===== src/rtl/alu_mc.sv =====
// Multi-cycle ALU with valid/ready handshake, registered result and flags.
// Optional shift-add multiplier is built only when ALU_MUL_EN is defined.
module alu_mc #(
  parameter int WIDTH  = 16,
  parameter int CTRL_W = 4
) (
  input  logic              clk,
  input  logic              rst,
  input  logic              in_valid,
  output logic              in_ready,
  input  logic [WIDTH-1:0]  src1,
  input  logic [WIDTH-1:0]  src2,
  input  logic [CTRL_W-1:0] ALUcontrol,
  output logic              out_valid,
  input  logic              out_ready,
  output logic [WIDTH-1:0]  Result,
  output logic              Zero,
  output logic              Overflow,
  output logic              Illegal
);

  localparam logic [CTRL_W-1:0] OP_AND = CTRL_W'(4'b0000);
  localparam logic [CTRL_W-1:0] OP_OR  = CTRL_W'(4'b0001);
  localparam logic [CTRL_W-1:0] OP_ADD = CTRL_W'(4'b0010);
  localparam logic [CTRL_W-1:0] OP_SUB = CTRL_W'(4'b0110);
  localparam logic [CTRL_W-1:0] OP_SLT = CTRL_W'(4'b0111);
  localparam logic [CTRL_W-1:0] OP_NOR = CTRL_W'(4'b1100);

  logic             accept;
  logic [WIDTH-1:0] sum, diff, res1;
  logic             ov1, ill1, slt;

`ifdef ALU_MUL_EN
  localparam logic [CTRL_W-1:0] OP_MUL = CTRL_W'(4'b1000);
  localparam int CW = $clog2(WIDTH + 1);

  typedef enum logic [0:0] {IDLE, MUL} state_t;

  state_t             state;
  logic [CW-1:0]      count;
  logic [2*WIDTH-1:0] mcand, acc, acc_next;
  logic [WIDTH-1:0]   mplier;
  logic               is_mul;

  assign is_mul   = (ALUcontrol == OP_MUL);
  assign in_ready = (state == IDLE) && (!out_valid || out_ready);
  assign acc_next = mplier[0] ? (acc + mcand) : acc;
`else
  assign in_ready = !out_valid || out_ready;
`endif

  assign accept = in_valid && in_ready;

  always_comb begin
    sum  = src1 + src2;
    diff = src1 - src2;
    slt  = $signed(src1) < $signed(src2);
    res1 = '0;
    ov1  = 1'b0;
    ill1 = 1'b0;
    case (ALUcontrol)
      OP_AND: res1 = src1 & src2;
      OP_OR:  res1 = src1 | src2;
      OP_ADD: begin
        res1 = sum;
        ov1  = (src1[WIDTH-1] == src2[WIDTH-1]) && (sum[WIDTH-1] != src1[WIDTH-1]);
      end
      OP_SUB: begin
        res1 = diff;
        ov1  = (src1[WIDTH-1] != src2[WIDTH-1]) && (diff[WIDTH-1] != src1[WIDTH-1]);
      end
      OP_SLT: res1 = {{(WIDTH-1){1'b0}}, slt};
      OP_NOR: res1 = ~(src1 | src2);
`ifdef ALU_MUL_EN
      OP_MUL: res1 = '0;
`endif
      default: ill1 = 1'b1;
    endcase
  end

  always_ff @(posedge clk) begin
    if (rst) begin
      out_valid <= 1'b0;
      Result    <= '0;
      Zero      <= 1'b0;
      Overflow  <= 1'b0;
      Illegal   <= 1'b0;
`ifdef ALU_MUL_EN
      state     <= IDLE;
      count     <= '0;
      acc       <= '0;
      mcand     <= '0;
      mplier    <= '0;
`endif
    end else begin
`ifdef ALU_MUL_EN
      // In MUL, out_valid is already low: a MUL is only accepted into an empty or draining output.
      if (state == MUL) begin
        acc    <= acc_next;
        mcand  <= mcand << 1;
        mplier <= mplier >> 1;
        count  <= count - CW'(1);
        if (count == CW'(1)) begin
          Result    <= acc_next[WIDTH-1:0];
          Zero      <= (acc_next[WIDTH-1:0] == '0);
          Overflow  <= |acc_next[2*WIDTH-1:WIDTH];
          Illegal   <= 1'b0;
          out_valid <= 1'b1;
          state     <= IDLE;
        end
      end else if (accept && is_mul) begin
        acc       <= '0;
        mcand     <= {{WIDTH{1'b0}}, src1};
        mplier    <= src2;
        count     <= CW'(WIDTH);
        out_valid <= 1'b0;
        state     <= MUL;
      end else
`endif
      if (accept) begin
        Result    <= res1;
        Zero      <= (res1 == '0);
        Overflow  <= ov1;
        Illegal   <= ill1;
        out_valid <= 1'b1;
      end else if (out_ready) begin
        out_valid <= 1'b0;
      end
    end
  end

endmodule


===== config.mk =====
export PLATFORM = ihp-sg13g2
export DESIGN_NAME = alu_mc
export DESIGN_NICKNAME = d
export VERILOG_FILES = /design/src/rtl/alu_mc.sv
export SDC_FILE = /design/constraint.sdc
export NUM_CORES = 1
export LEC_CHECK = 0
export BUFFER_PORTS_ARGS = -buffer_cell sg13g2_buf_2
export CELL_PAD_IN_SITES_DETAIL_PLACEMENT = 0
export CELL_PAD_IN_SITES_GLOBAL_PLACEMENT = 1
export CORE_AREA = 18 18 134 137
export DETAILED_ROUTE_END_ITERATION = 8
export DIE_AREA = 0 0 152 155
export GPL_TIMING_DRIVEN = 1
export HOLD_SLACK_MARGIN = 0.06
export PLACE_DENSITY = 0.92
export RECOVER_POWER = 25
export SLEW_MARGIN = 25
export SYNTH_ARGS = -nofsm -noshare
export SYNTH_HDL_FRONTEND = slang
export SYNTH_SLANG_ARGS = --single-unit

===== constraint.sdc =====
create_clock -name clk -period 2.3 [get_ports clk]
set_clock_uncertainty 0.1 [all_clocks]
set_input_delay 0.345 -clock clk [delete_from_list [all_inputs] [get_ports clk]]
set_output_delay 0.345 -clock clk [all_outputs]
set_load 0.02 [all_outputs]

* Word-level counts from Yosys, hierarchy flattened
Index checks and enable logic that the tools add are counted.
W data, S select, Z words.
** Word-level totals
- Logic and storage cells :: 34
- Flip-flop bits (word level) :: 20
- Bits of input ports :: 40
- Output and inout port bits :: 21
** Operators by class
- Multiplexer cells :: 5
- $lt $le $gt $ge :: 1
- Bitwise logic cells :: 3
- Equality and inequality tests :: 9
- Reduce and logical (&&, ||, !) cells :: 9
- $add $sub $neg :: 2
** Operator list (count)
- $pmux W16 S6 :: 1
- $add A16 B16 Y16 :: 1
- $and A16 B16 Y16 :: 1
- $logic_not A16 Y1 :: 1
- $lt A16 B16 Y1 :: 1
- $not A16 Y16 :: 1
- $or A16 B16 Y16 :: 1
- $sub A16 B16 Y16 :: 1
- $eq A4 B3 Y1 const B :: 2
- $reduce_or A6 Y1 :: 1
- $eq A4 B1 Y1 const B :: 1
- $eq A4 B2 Y1 const B :: 1
- $eq A4 B4 Y1 const B :: 1
- $logic_not A4 Y1 :: 1
- $logic_and A1 B1 Y1 :: 3
- $mux W1 :: 3
- $ne A1 B1 Y1 :: 3
- $pmux W1 S2 :: 1
- $reduce_bool A2 Y1 :: 1
- $eq A1 B1 Y1 :: 1
- $logic_not A1 Y1 :: 1
- $logic_or A1 B1 Y1 :: 1

* Logic depth before layout (Yosys ltp)
Gate-level depths: netlist of run 1.
- Depth after elaboration :: 4
- Gate-level depth with buffers :: 13

* Least setup slack after synthesis of run 1
Ideal clock, no wire load.
- Path type :: input to register
- Start :: input port src1[8]
- End :: register Zero
- Stages on the path :: 12
- Path slack :: 191 ps
- Data arrival time :: 1880 ps
- Data required time :: 2071 ps
- Buffers on the path :: 1
- Path through :: buf_8 -> nand2b_1 -> and2_1 -> nor4_1 -> a221oi_1 -> nor3_1 -> mux2_1 -> o21ai_1 -> nand4_1 -> a21oi_1 -> nand4_1 -> o21ai_1
** On the way
- Word-level cells in the longest chain between the ends :: 4
** RTL lines
- from (decl) :: line 11 : input logic [WIDTH-1:0] src1,
- branches (longest 2 deep; another with $sub A16 B16 Y16)
- $pmux W16 S6 (*) :: line 61 : case (ALUcontrol)
- $logic_not A16 Y1 (*) :: line 122 : Zero <= (res1 == '0);
- to (signal assigned) :: line 122
- to (decl) :: line 17 : output logic Zero,
Every way passes the cells marked *.
A chain may end at the register's enable or synchronous reset.

* Worst setup path after layout of run 1
- Start :: input port src2[8]
- End :: register Overflow
** On the way
- Word-level cells in the longest chain between the ends :: 4
** RTL lines
- from (decl) :: line 12 : input logic [WIDTH-1:0] src2,
- $sub A16 B16 Y16 or $add A16 B16 Y16 (tied branches) :: line 56, 55
- $ne A1 B1 Y1, on equally long branches :: line 70, 66
- $logic_and A1 B1 Y1, on equally long branches :: line 70, 66
- $pmux W1 S2 (*) :: line 61
- to (signal assigned) :: line 123 : Overflow <= ov1;
- to (decl) :: line 18 : output logic Overflow,
Every way passes the cells marked *; elsewhere a longest branch is shown, timed or not.

==> flow_metrics.py, run 1 <==
metrics = {
    "status": {
        "outcome": "finished, final reports clean",
    },
    "floorplan": {
        "n_tap_cell": 0,
        "dieWidth_um": 152,
        "io_pins": 61,
        "fp-row-count": 31,
        "die_h_um": 155,
        "core-area_um2": 13600,
        "start_util_pct": 42.9,
        "die_area_um2": 23600,
    },
    "worst_setup_path": {
        "path_common_cell": "nor3_1",
        "endpoint_kind": "register",
        "r2r_cells": 8,
        "cp_max_fo": 8,
        "startpoint_type": "primary input",
        "path_class": "in2reg",
        "crit_arrival_ns": 2.12,
        "worst_ep_required_time_ns": 2.27,
        "max_stage_delay_ns": 0.20,
        "crit_slowest_cell": "nor4_1",
        "crit_chain": "buf_2 -> nand2b_1 -> and2_1 -> nor3_1 -> a221oi_1 -> buf_1 -> nor4_1 -> nor3_2 -> a21o_1 -> o21ai_1 -> mux2_1 -> nor3_1 -> a21oi_1",
    },
    "synthesis": {
        "netlist_area_um2": 5810,
        "ys_seq_elements": 20,
        "postSynthAreaPerCell_um2": 11.4,
        "synthDistinctLibCells": 38,
        "ys_warn_count": 1,
        "yosysSeqAreaShare_pct": 16.9,
        "netlist_instances": 508,
    },
    "clock_tree": {
        "worst_skew_pair.late_latency_ns": 0.19,
        "clock_path_buffers": 2,
        "cts_hold_buf": 0,
        "clkTransAtPathRegs_ns": 0.04,
        "cts_buffers": 5,
        "cts_sinks": 20,
        "cts_tree": "done",
        "htree_levels": 2,
        "clock-root-buffer": "buf_4",
    },
    "timing": {
        "timing.hold.ws_ns": 0.198,
        "drv_fanout": 0,
        "min_period_ns": 2.16,
        "min_period_over_period_pct": 93.8,
        "fin_setup_tns_ns": 0,
        "setup_viol": 0,
        "maxSlewHeadroom_pct": 84.1,
        "drv_slew": 0,
        "worst_pin_slew_ns": 0.400,
        "setup_slack_ns": 0.143,
        "timing.fmax_mhz": 464,
        "hold_violations": 0,
    },
    "route": {
        "detail_route.drc_violations": 0,
        "wirelength_mm": 14.1,
        "routed-via-count": 3905,
        "dr.first_iter.drc_count": 339,
        "ant_nets": 0,
        "wl_metal4_um": 941,
        "firstDrtPassIters": 5,
        "wire_per_inst_um": 22.8,
        "avgViaCountPerCell": 6.30,
        "route.metal3.wl_mm": 5.52,
        "wl_metal2_mm": 7.68,
    },
    "placement": {
        "port_buffers": 60,
        "dpl_worst_slack_ns": -0.166,
        "placed_cells": 611,
        "gp_congestion": 0.491,
        "dp_hpwl_mm": 11.8,
    },
    "global_routing": {
        "grt_antenna_before_repair": 0,
        "grt_max_degree": 9,
        "grt-ovfl-total": 0,
        "grt_pass1_vias": 3755,
        "grt_pass1_wl_mm": 22.8,
        "track_usage_pct": 8.02,
    },
    "pwr": {
        "swShare_pct": 30.7,
        "p_int_uw": 746,
        "ir_drop_mv": 2.56,
        "netSwitchingPower_uw": 331,
        "combinationalPowerShare_pct": 38.8,
        "power.density_nw_per_um2": 164,
        "clkPwrFrac_pct": 14.6,
        "power_uw": 1080,
        "p_leak_uw": 0.453,
        "seqPwrFrac_pct": 46.7,
    },
    "layout": {
        "instances_no_fill": 620,
        "insertedDiodeCount": 0,
        "nets": 662,
        "area_growth_pct": 12.7,
        "drive_gt1_share_pct": 13.2,
    },
    "flow_run": {
        "cap_viol_max_count": 0,
    },
    "hold_path": {
        "min-delay-path-class": "reg2reg",
        "hold_depth": 2,
    },
}
==> cell usage after synthesis, drive strengths merged <==
library cell / instances / area share [%]
and2: 11 / 1.7
a22oi: 16 / 3.0
mux2: 6 / 1.9
a221oi: 19 / 4.7
o21ai: 72 / 11
nor2: 66 / 8.5
a21o: 12 / 2.6
nor3: 24 / 3.9
or3: 5 / 1.1
nand3b: 3 / 0.66
a21oi: 31 / 5.0
or2: 7 / 1.1
nand3: 15 / 2.3
dfrbpq: 20 / 17
nor2b: 22 / 3.7
nand2: 37 / 4.6
nor4: 8 / 1.5
xnor2: 13 / 3.2
nand4: 15 / 2.8
or4: 2 / 0.50
buf: 48 / 10
inv: 25 / 2.4
and4: 1 / 0.25
and3: 10 / 2.2
nand2b: 12 / 1.9
xor2: 7 / 1.7
tiehi: 1 / 0.12
==> cells by family after synthesis <==
logic type,after synthesis,share of synthesized area (%)
xor+xnor,20,4.99
flops,20,16.9
compound gates,150,26.6
mux,6,1.90
simple gates,238,36.7
other cells,1,0.125
buf+inv,73,12.8
==> timing repair <==
| action | in CTS | in global routing |
|---|---|---|
| resized for setup | 0 | 4 |
| setup buffers | 0 | 4 |
| endpoints found under the hold margin | 0 | 0 |
| endpoints found under the setup margin | 0 | 2 |
==> final timing paths <==
| check | start | end | slack, ns |
|---|---|---|---|
| worst max-delay path | src2[8] | Overflow$_SDFFE_PP0P_ | 0.14 |
| worst min-delay path | Zero$_SDFFE_PP0P_ | Zero$_SDFFE_PP0P_ | 0.20 |
| worst min register to register | Zero$_SDFFE_PP0P_ | Zero$_SDFFE_PP0P_ | 0.20 |
| worst max register to register | out_valid$_SDFFE_PP0P_ | Zero$_SDFFE_PP0P_ | 0.78 |
==> area by class of cell <==
| class | instances | area, µm² |
|---|---|---|
| Fill cell | 910 | 7000 |
| Multi-Input combinational cell | 414 | 4110 |
| Timing Repair Buffer | 136 | 1100 |
| Sequential cell | 20 | 980 |
| Tie cell | 20 | 145 |
| Inverter | 25 | 140 |
| Clock buffer | 5 | 72.6 |
==> power groups by stage <==
stage                     Sequential (µW)  Combinational (µW)  Clock [µW]
after floorplan                       519                 289           0
after global placement                508                 397           0
after detailed placement              508                 405           0
after CTS                             503                 407         159
after global routing                  504                 463         170
final                                 503                 418         157
==> cells in the final DEF, fill, tap and decap left out, drive strengths merged, types with 16 or more instances in the layout <==
| cell | synthesis | final |
|---|---|---|
| a221oi | 19 | 19 |
| a22oi | 16 | 16 |
| nor2b | 22 | 22 |
| dfrbpq | 20 | 20 |
| inv | 25 | 25 |
| nand2 | 37 | 37 |
| buf | 48 | 141 |
| nor2 | 66 | 66 |
| tiehi | 1 | 20 |
| nor3 | 24 | 24 |
| o21ai | 72 | 72 |
| a21oi | 31 | 31 |
==> through the flow <==
| step | instance area [µm²] | util (%) |
|---|---|---|
| after detailed placement | 6420 | 47.4 |
| after CTS | 6500 | 47.9 |
| final | 6550 | 48.3 |
| after global placement | 6420 | 47.4 |
| after global routing | 6550 | 48.3 |
| after floorplan | 5950 | - |
==> worst max-delay path: cells and delay by family <==
family | cells | cell delay [ns]
AOI/OAI and AO/OA | 4 | 0.46
buffers and inverters | 2 | 0.21
muxes | 1 | 0.18
and+or+nand+nor | 6 | 0.92
==> sequential cells by signal, indices dropped and copies added (netlist names) <==
register   cells
Overflow       1
Zero           1
out_valid      1
Illegal        1
Result        16
==> per-layer routing <==
| metal | vias to the layer above | share of wire, % | global-route usage, % |
|---|---|---|---|
| Metal5 | - | 0.035 | 0 |
| Metal4 | 2 | 6.7 | 0.534 |
| Metal3 | 163 | 39 | 11.0 |
| Metal2 | 1736 | 54 | 22.1 |
| Metal1 | 2004 | - | - |
Note: power is estimated with default switching activity, not from simulation.
==> run 2, diff against run 1 <==
- RECOVER_POWER: 25 -> 100
==> flow_metrics.py, run 2 (same netlist as run 1, synthesis figures left out) <==
metrics = {
    "clock_tree": {
        "cts_buffers": 5,
        "cts_tree": "done",
        "worst_skew_pair.late_latency_ns": 0.19,
        "clock-root-buffer": "buf_4",
        "clkTransAtPathRegs_ns": 0.04,
        "cts_hold_buf": 0,
        "cts_sinks": 20,
        "clock_path_buffers": 2,
        "htree_levels": 2,
    },
    "placement": {
        "dp_hpwl_mm": 11.8,
        "dpl_worst_slack_ns": -0.166,
        "placed_cells": 611,
        "port_buffers": 60,
        "gp_congestion": 0.491,
        "place_area_um2": 6420,
    },
    "layout": {
        "fillers": 914,
        "seqCellArea_um2": 980,
        "insertedDiodeCount": 0,
        "largest_register_ffs": 16,
        "final_cell_mix": "buf_1 (95), o21ai_1 (72), nor2_1 (61)",
        "multi_input_area_um2": 4110,
        "nets": 662,
        "drive_gt1_share_pct": 10.6,
        "top_register": "Result",
        "layout_commonest_cell": "buf_1",
        "area_growth_pct": 12.2,
        "instances_no_fill": 620,
        "final_area_um2": 6520,
    },
    "global_routing": {
        "grt_antenna_before_repair": 0,
        "grt_max_degree": 9,
        "grt_pass1_vias": 3755,
        "track_usage_pct": 8.02,
        "grt_pass1_wl_mm": 22.8,
        "grt-ovfl-total": 0,
    },
    "route": {
        "ant_nets": 0,
        "wl_metal4_mm": 1.03,
        "detail_route.drc_violations": 0,
        "firstDrtPassIters": 5,
        "route.metal3.wl_mm": 5.51,
        "avgViaCountPerCell": 6.30,
        "dr.first_iter.drc_count": 306,
        "wl_metal2_mm": 7.56,
        "routed-via-count": 3908,
        "wire_per_inst_um": 22.7,
        "wirelength_mm": 14.1,
    },
    "flow_run": {
        "cap_viol_max_count": 0,
    },
    "floorplan": {
        "io_pins": 61,
        "fp-row-count": 31,
        "die_h_um": 155,
        "core-area_um2": 13600,
        "start_util_pct": 42.9,
        "die_area_um2": 23600,
        "dieWidth_um": 152,
        "n_tap_cell": 0,
    },
    "worst_setup_path": {
        "crit_arrival_ns": 2.12,
        "startpoint_type": "primary input",
        "endpoint_kind": "register",
        "worst_ep_required_time_ns": 2.26,
        "cp_max_fo": 6,
        "path_class": "in2reg",
    },
    "pwr": {
        "power.density_nw_per_um2": 165,
        "p_leak_uw": 0.453,
        "ir_drop_mv": 3.08,
        "power_uw": 1070,
    },
    "timing": {
        "min_period_over_period_pct": 94.1,
        "setup_slack_ns": 0.136,
        "drv_slew": 0,
        "timing.fmax_mhz": 462,
        "hold_violations": 0,
        "setup_viol": 0,
        "maxSlewHeadroom_pct": 83.8,
        "drv_fanout": 0,
        "fin_setup_tns_ns": 0,
        "worst_pin_slew_ns": 0.406,
        "min_period_ns": 2.16,
    },
    "status": {
        "outcome": "finished, final reports clean",
    },
    "hold_path": {
        "min-delay-path-class": "reg2reg",
    },
}
run 2: cell types whose count changed in the layout (fill, tap and decap cells not counted):
cell,previous run,this run
buf_1,79,95
buf_2,56,40
run 2: path summary, 6_finish.rpt:
kind | from | endpoint | slack, ns | cells after the start
worst max register to register | out_valid$_SDFFE_PP0P_ | Zero$_SDFFE_PP0P_ | 0.78 | 8
worst max-delay path | src1[4] | Zero$_SDFFE_PP0P_ | 0.14 | 13
worst min-delay path | Zero$_SDFFE_PP0P_ | Zero$_SDFFE_PP0P_ | 0.21 | 2
worst min register to register | Zero$_SDFFE_PP0P_ | Zero$_SDFFE_PP0P_ | 0.21 | 2
run 2: power breakdown:
part	switching, µW	total (µW)	internal, µW
clock network	76.3	157	79.9
logic	248	415	167
registers	6.66	502	496
run 2: repair_timing:
action	CTS	global route
endpoints found under the setup margin	0	2
hold endpoints to repair	0	0
resized for setup	0	4
setup buffers	0	4
run 2: critical path, cell delays in order:
cell and delay (ns):
buf_2 0.09, nor2_1 0.06, or3_1 0.21, a221oi_1 0.22, buf_1 0.13, o21ai_1 0.06, a221oi_1 0.19, or4_1 0.13
and3_1 0.14, nand4_1 0.13, nor4_1 0.18, nand4_1 0.14, o21ai_1 0.10
run 2: layout make-up:
type / count / area share [%]
Clock buffer: 5 / 1.11
Inverter: 25 / 2.14
Multi-Input combinational cell: 414 / 63.0
Sequential cell: 20 / 15.0
Tie cell: 20 / 2.22
Timing Repair Buffer: 136 / 16.5
run 2: stage by stage:
| stage | hold slack, ns | util [%] |
|---|---|---|
| after global placement | 0.199 | 47.4 |
| final | 0.205 | 48.1 |
| after floorplan | 0.225 | - |
| after global routing | 0.232 | 48.1 |
| after CTS | 0.191 | 47.9 |
| after detailed placement | 0.197 | 47.4 |
run 2: per-layer routing:
metal | track usage, % | vias up | share of wire (%)
Metal1 | - | 2003 | -
Metal2 | 22.1 | 1729 | 54
Metal3 | 11.0 | 176 | 39
Metal4 | 0.534 | 0 | 7.3
Metal5 | 0 | - | 0
==> run 3, diff against run 2 <==
- REMOVE_ABC_BUFFERS: unset -> 1
==> flow_metrics.py, run 3 (same netlist as run 1, synthesis figures left out) <==
metrics = {
    "route": {
        "wirelength_mm": 14.2,
        "wire_per_inst_um": 22.9,
        "ant_nets": 0,
        "dr.first_iter.drc_count": 408,
        "avgViaCountPerCell": 6.48,
        "firstDrtPassIters": 4,
        "routed-via-count": 4019,
        "detail_route.drc_violations": 0,
    },
    "clock_tree": {
        "cts_sinks": 20,
        "cts_buffers": 5,
        "cts_tree": "done",
        "worst_skew_pair.late_latency_ns": 0.18,
        "htree_levels": 2,
        "cts_hold_buf": 0,
        "clock-root-buffer": "buf_4",
        "clkTransAtPathRegs_ns": 0.04,
        "clock_path_buffers": 2,
    },
    "global_routing": {
        "grt-ovfl-total": 0,
        "gr-usage-metal3_pct": 11.0,
        "grt_max_degree": 9,
        "grt_antenna_before_repair": 0,
        "top_usage_layer": "Metal2",
        "use_metal4_pct": 0.317,
        "use_metal2_pct": 22.2,
        "grt_pass1_vias": 3673,
        "track_usage_pct": 8.00,
        "grt_pass1_wl_mm": 22.5,
    },
    "status": {
        "outcome": "finished, final reports clean",
    },
    "worst_setup_path": {
        "r2r-start": "out_valid$_SDFFE_PP0P_",
        "r2r_cells": 8,
        "endpoint_kind": "register",
        "path_class": "in2reg",
        "rr_endpoint": "Zero$_SDFFE_PP0P_",
        "crit_arrival_ns": 2.16,
        "reg2reg_slack_ns": 0.67,
        "startpoint_type": "primary input",
        "worst_ep_required_time_ns": 2.26,
        "cp_max_fo": 8,
    },
    "timing": {
        "min_period_ns": 2.20,
        "setup_viol": 0,
        "timing.fmax_mhz": 454,
        "hold_violations": 0,
        "drv_fanout": 0,
        "rsz0062_at_grt": "true",
        "drv_slew": 0,
        "worst_pin_slew_ns": 0.422,
        "maxSlewHeadroom_pct": 83.2,
        "min_period_over_period_pct": 95.8,
    },
    "layout": {
        "largest_register_ffs": 16,
        "layout_commonest_cell": "buf_1",
        "top_register": "Result",
        "final_cell_mix": "buf_1 (93), o21ai_1 (72), nor2_1 (62)",
        "nets": 662,
        "insertedDiodeCount": 0,
        "drive_gt1_share_pct": 11.3,
        "final_area_um2": 6540,
        "area_growth_pct": 12.5,
        "fin_util_pct": 48.3,
    },
    "floorplan": {
        "start_util_pct": 42.9,
        "die_h_um": 155,
        "core-area_um2": 13600,
        "fp-row-count": 31,
        "io_pins": 61,
        "dieWidth_um": 152,
        "die_area_um2": 23600,
        "n_tap_cell": 0,
    },
    "hold_path": {
        "min-delay-path-class": "in2reg",
        "hold_depth": 2,
        "min_from": "rst",
        "min_to": "out_valid$_SDFFE_PP0P_",
    },
    "pwr": {
        "p_leak_uw": 0.449,
        "ir_drop_mv": 2.21,
        "power.density_nw_per_um2": 164,
    },
    "placement": {
        "dp_hpwl_mm": 11.9,
        "port_buffers": 60,
        "place_area_um2": 6420,
        "gp_congestion": 0.502,
    },
    "flow_run": {
        "cap_viol_max_count": 0,
    },
}
## run 3: changes by cell type in the layout (fill, tap and decap cells not counted), moves of 2 or more
cell,change
nor4_1,-2
buf_2,+3
nor3_1,-2
nor3_2,+2
nor4_2,+2
buf_1,-2
## run 3: what timing repair did
item	in CTS	in global routing
setup endpoints to repair	0	2
gates resized for setup	0	8
setup buffers	0	5
## run 3: per-layer routing
| layer | wire length (µm) | vias to the layer above |
|---|---|---|
| Metal5 | 35 | - |
| Metal4 | 1050 | 5 |
| Metal3 | 5530 | 208 |
| Metal2 | 7580 | 1801 |
| Metal1 | - | 2005 |
## run 3: area by class of cell
type                            count  area (µm²)
Fill cell                         933        7010
Multi-Input combinational cell    414        4140
Timing Repair Buffer              136        1070
Sequential cell                    20         980
Tie cell                           20         145
Inverter                           25         140
Clock buffer                        5        72.6
## run 3: report_power, final
group | switching [µW] | internal, µW
logic | 249 | 167
clock network | 74.6 | 79.8
registers | 6.32 | 496
## run 3: how the worst max path moves through the flow
stage | from | to | cells after the start
CTS | src1[0] | Zero$_SDFFE_PP0P_ | 13
global route | src1[0] | Zero$_SDFFE_PP0P_ | 13
global placement | src1[0] | Zero$_SDFFE_PP0P_ | 13
finish | src1[5] | Zero$_SDFFE_PP0P_ | 13
floorplan | src1[8] | Zero$_SDFFE_PP0P_ | 11
detailed placement | src1[0] | Zero$_SDFFE_PP0P_ | 13
## run 3: critical path, cell delays in order
cell	delay [ns]
buf_2	0.11
nor2_1	0.07
or3_1	0.21
a221oi_1	0.19
buf_1	0.14
o21ai_1	0.08
a221oi_1	0.18
or4_1	0.12
and3_1	0.13
nand4_1	0.15
nor4_2	0.17
nand4_1	0.16
o21ai_1	0.11
## run 3: through the flow
stage          setup TNS [ns]  instances  hold WS, ns  power, µW  worst slack [ns]
3_3_place_gp           -0.209        610        0.196        904            -0.165
6_report                    0        620        0.188       1070            0.0975
4_1_cts                     0        615        0.183       1070            0.0309
5_1_grt               -0.0244        620        0.180       1140           -0.0244
2_1_floorplan               0        479        0.228        744             0.266
3_5_place_dp           -0.296        610        0.197        914            -0.161
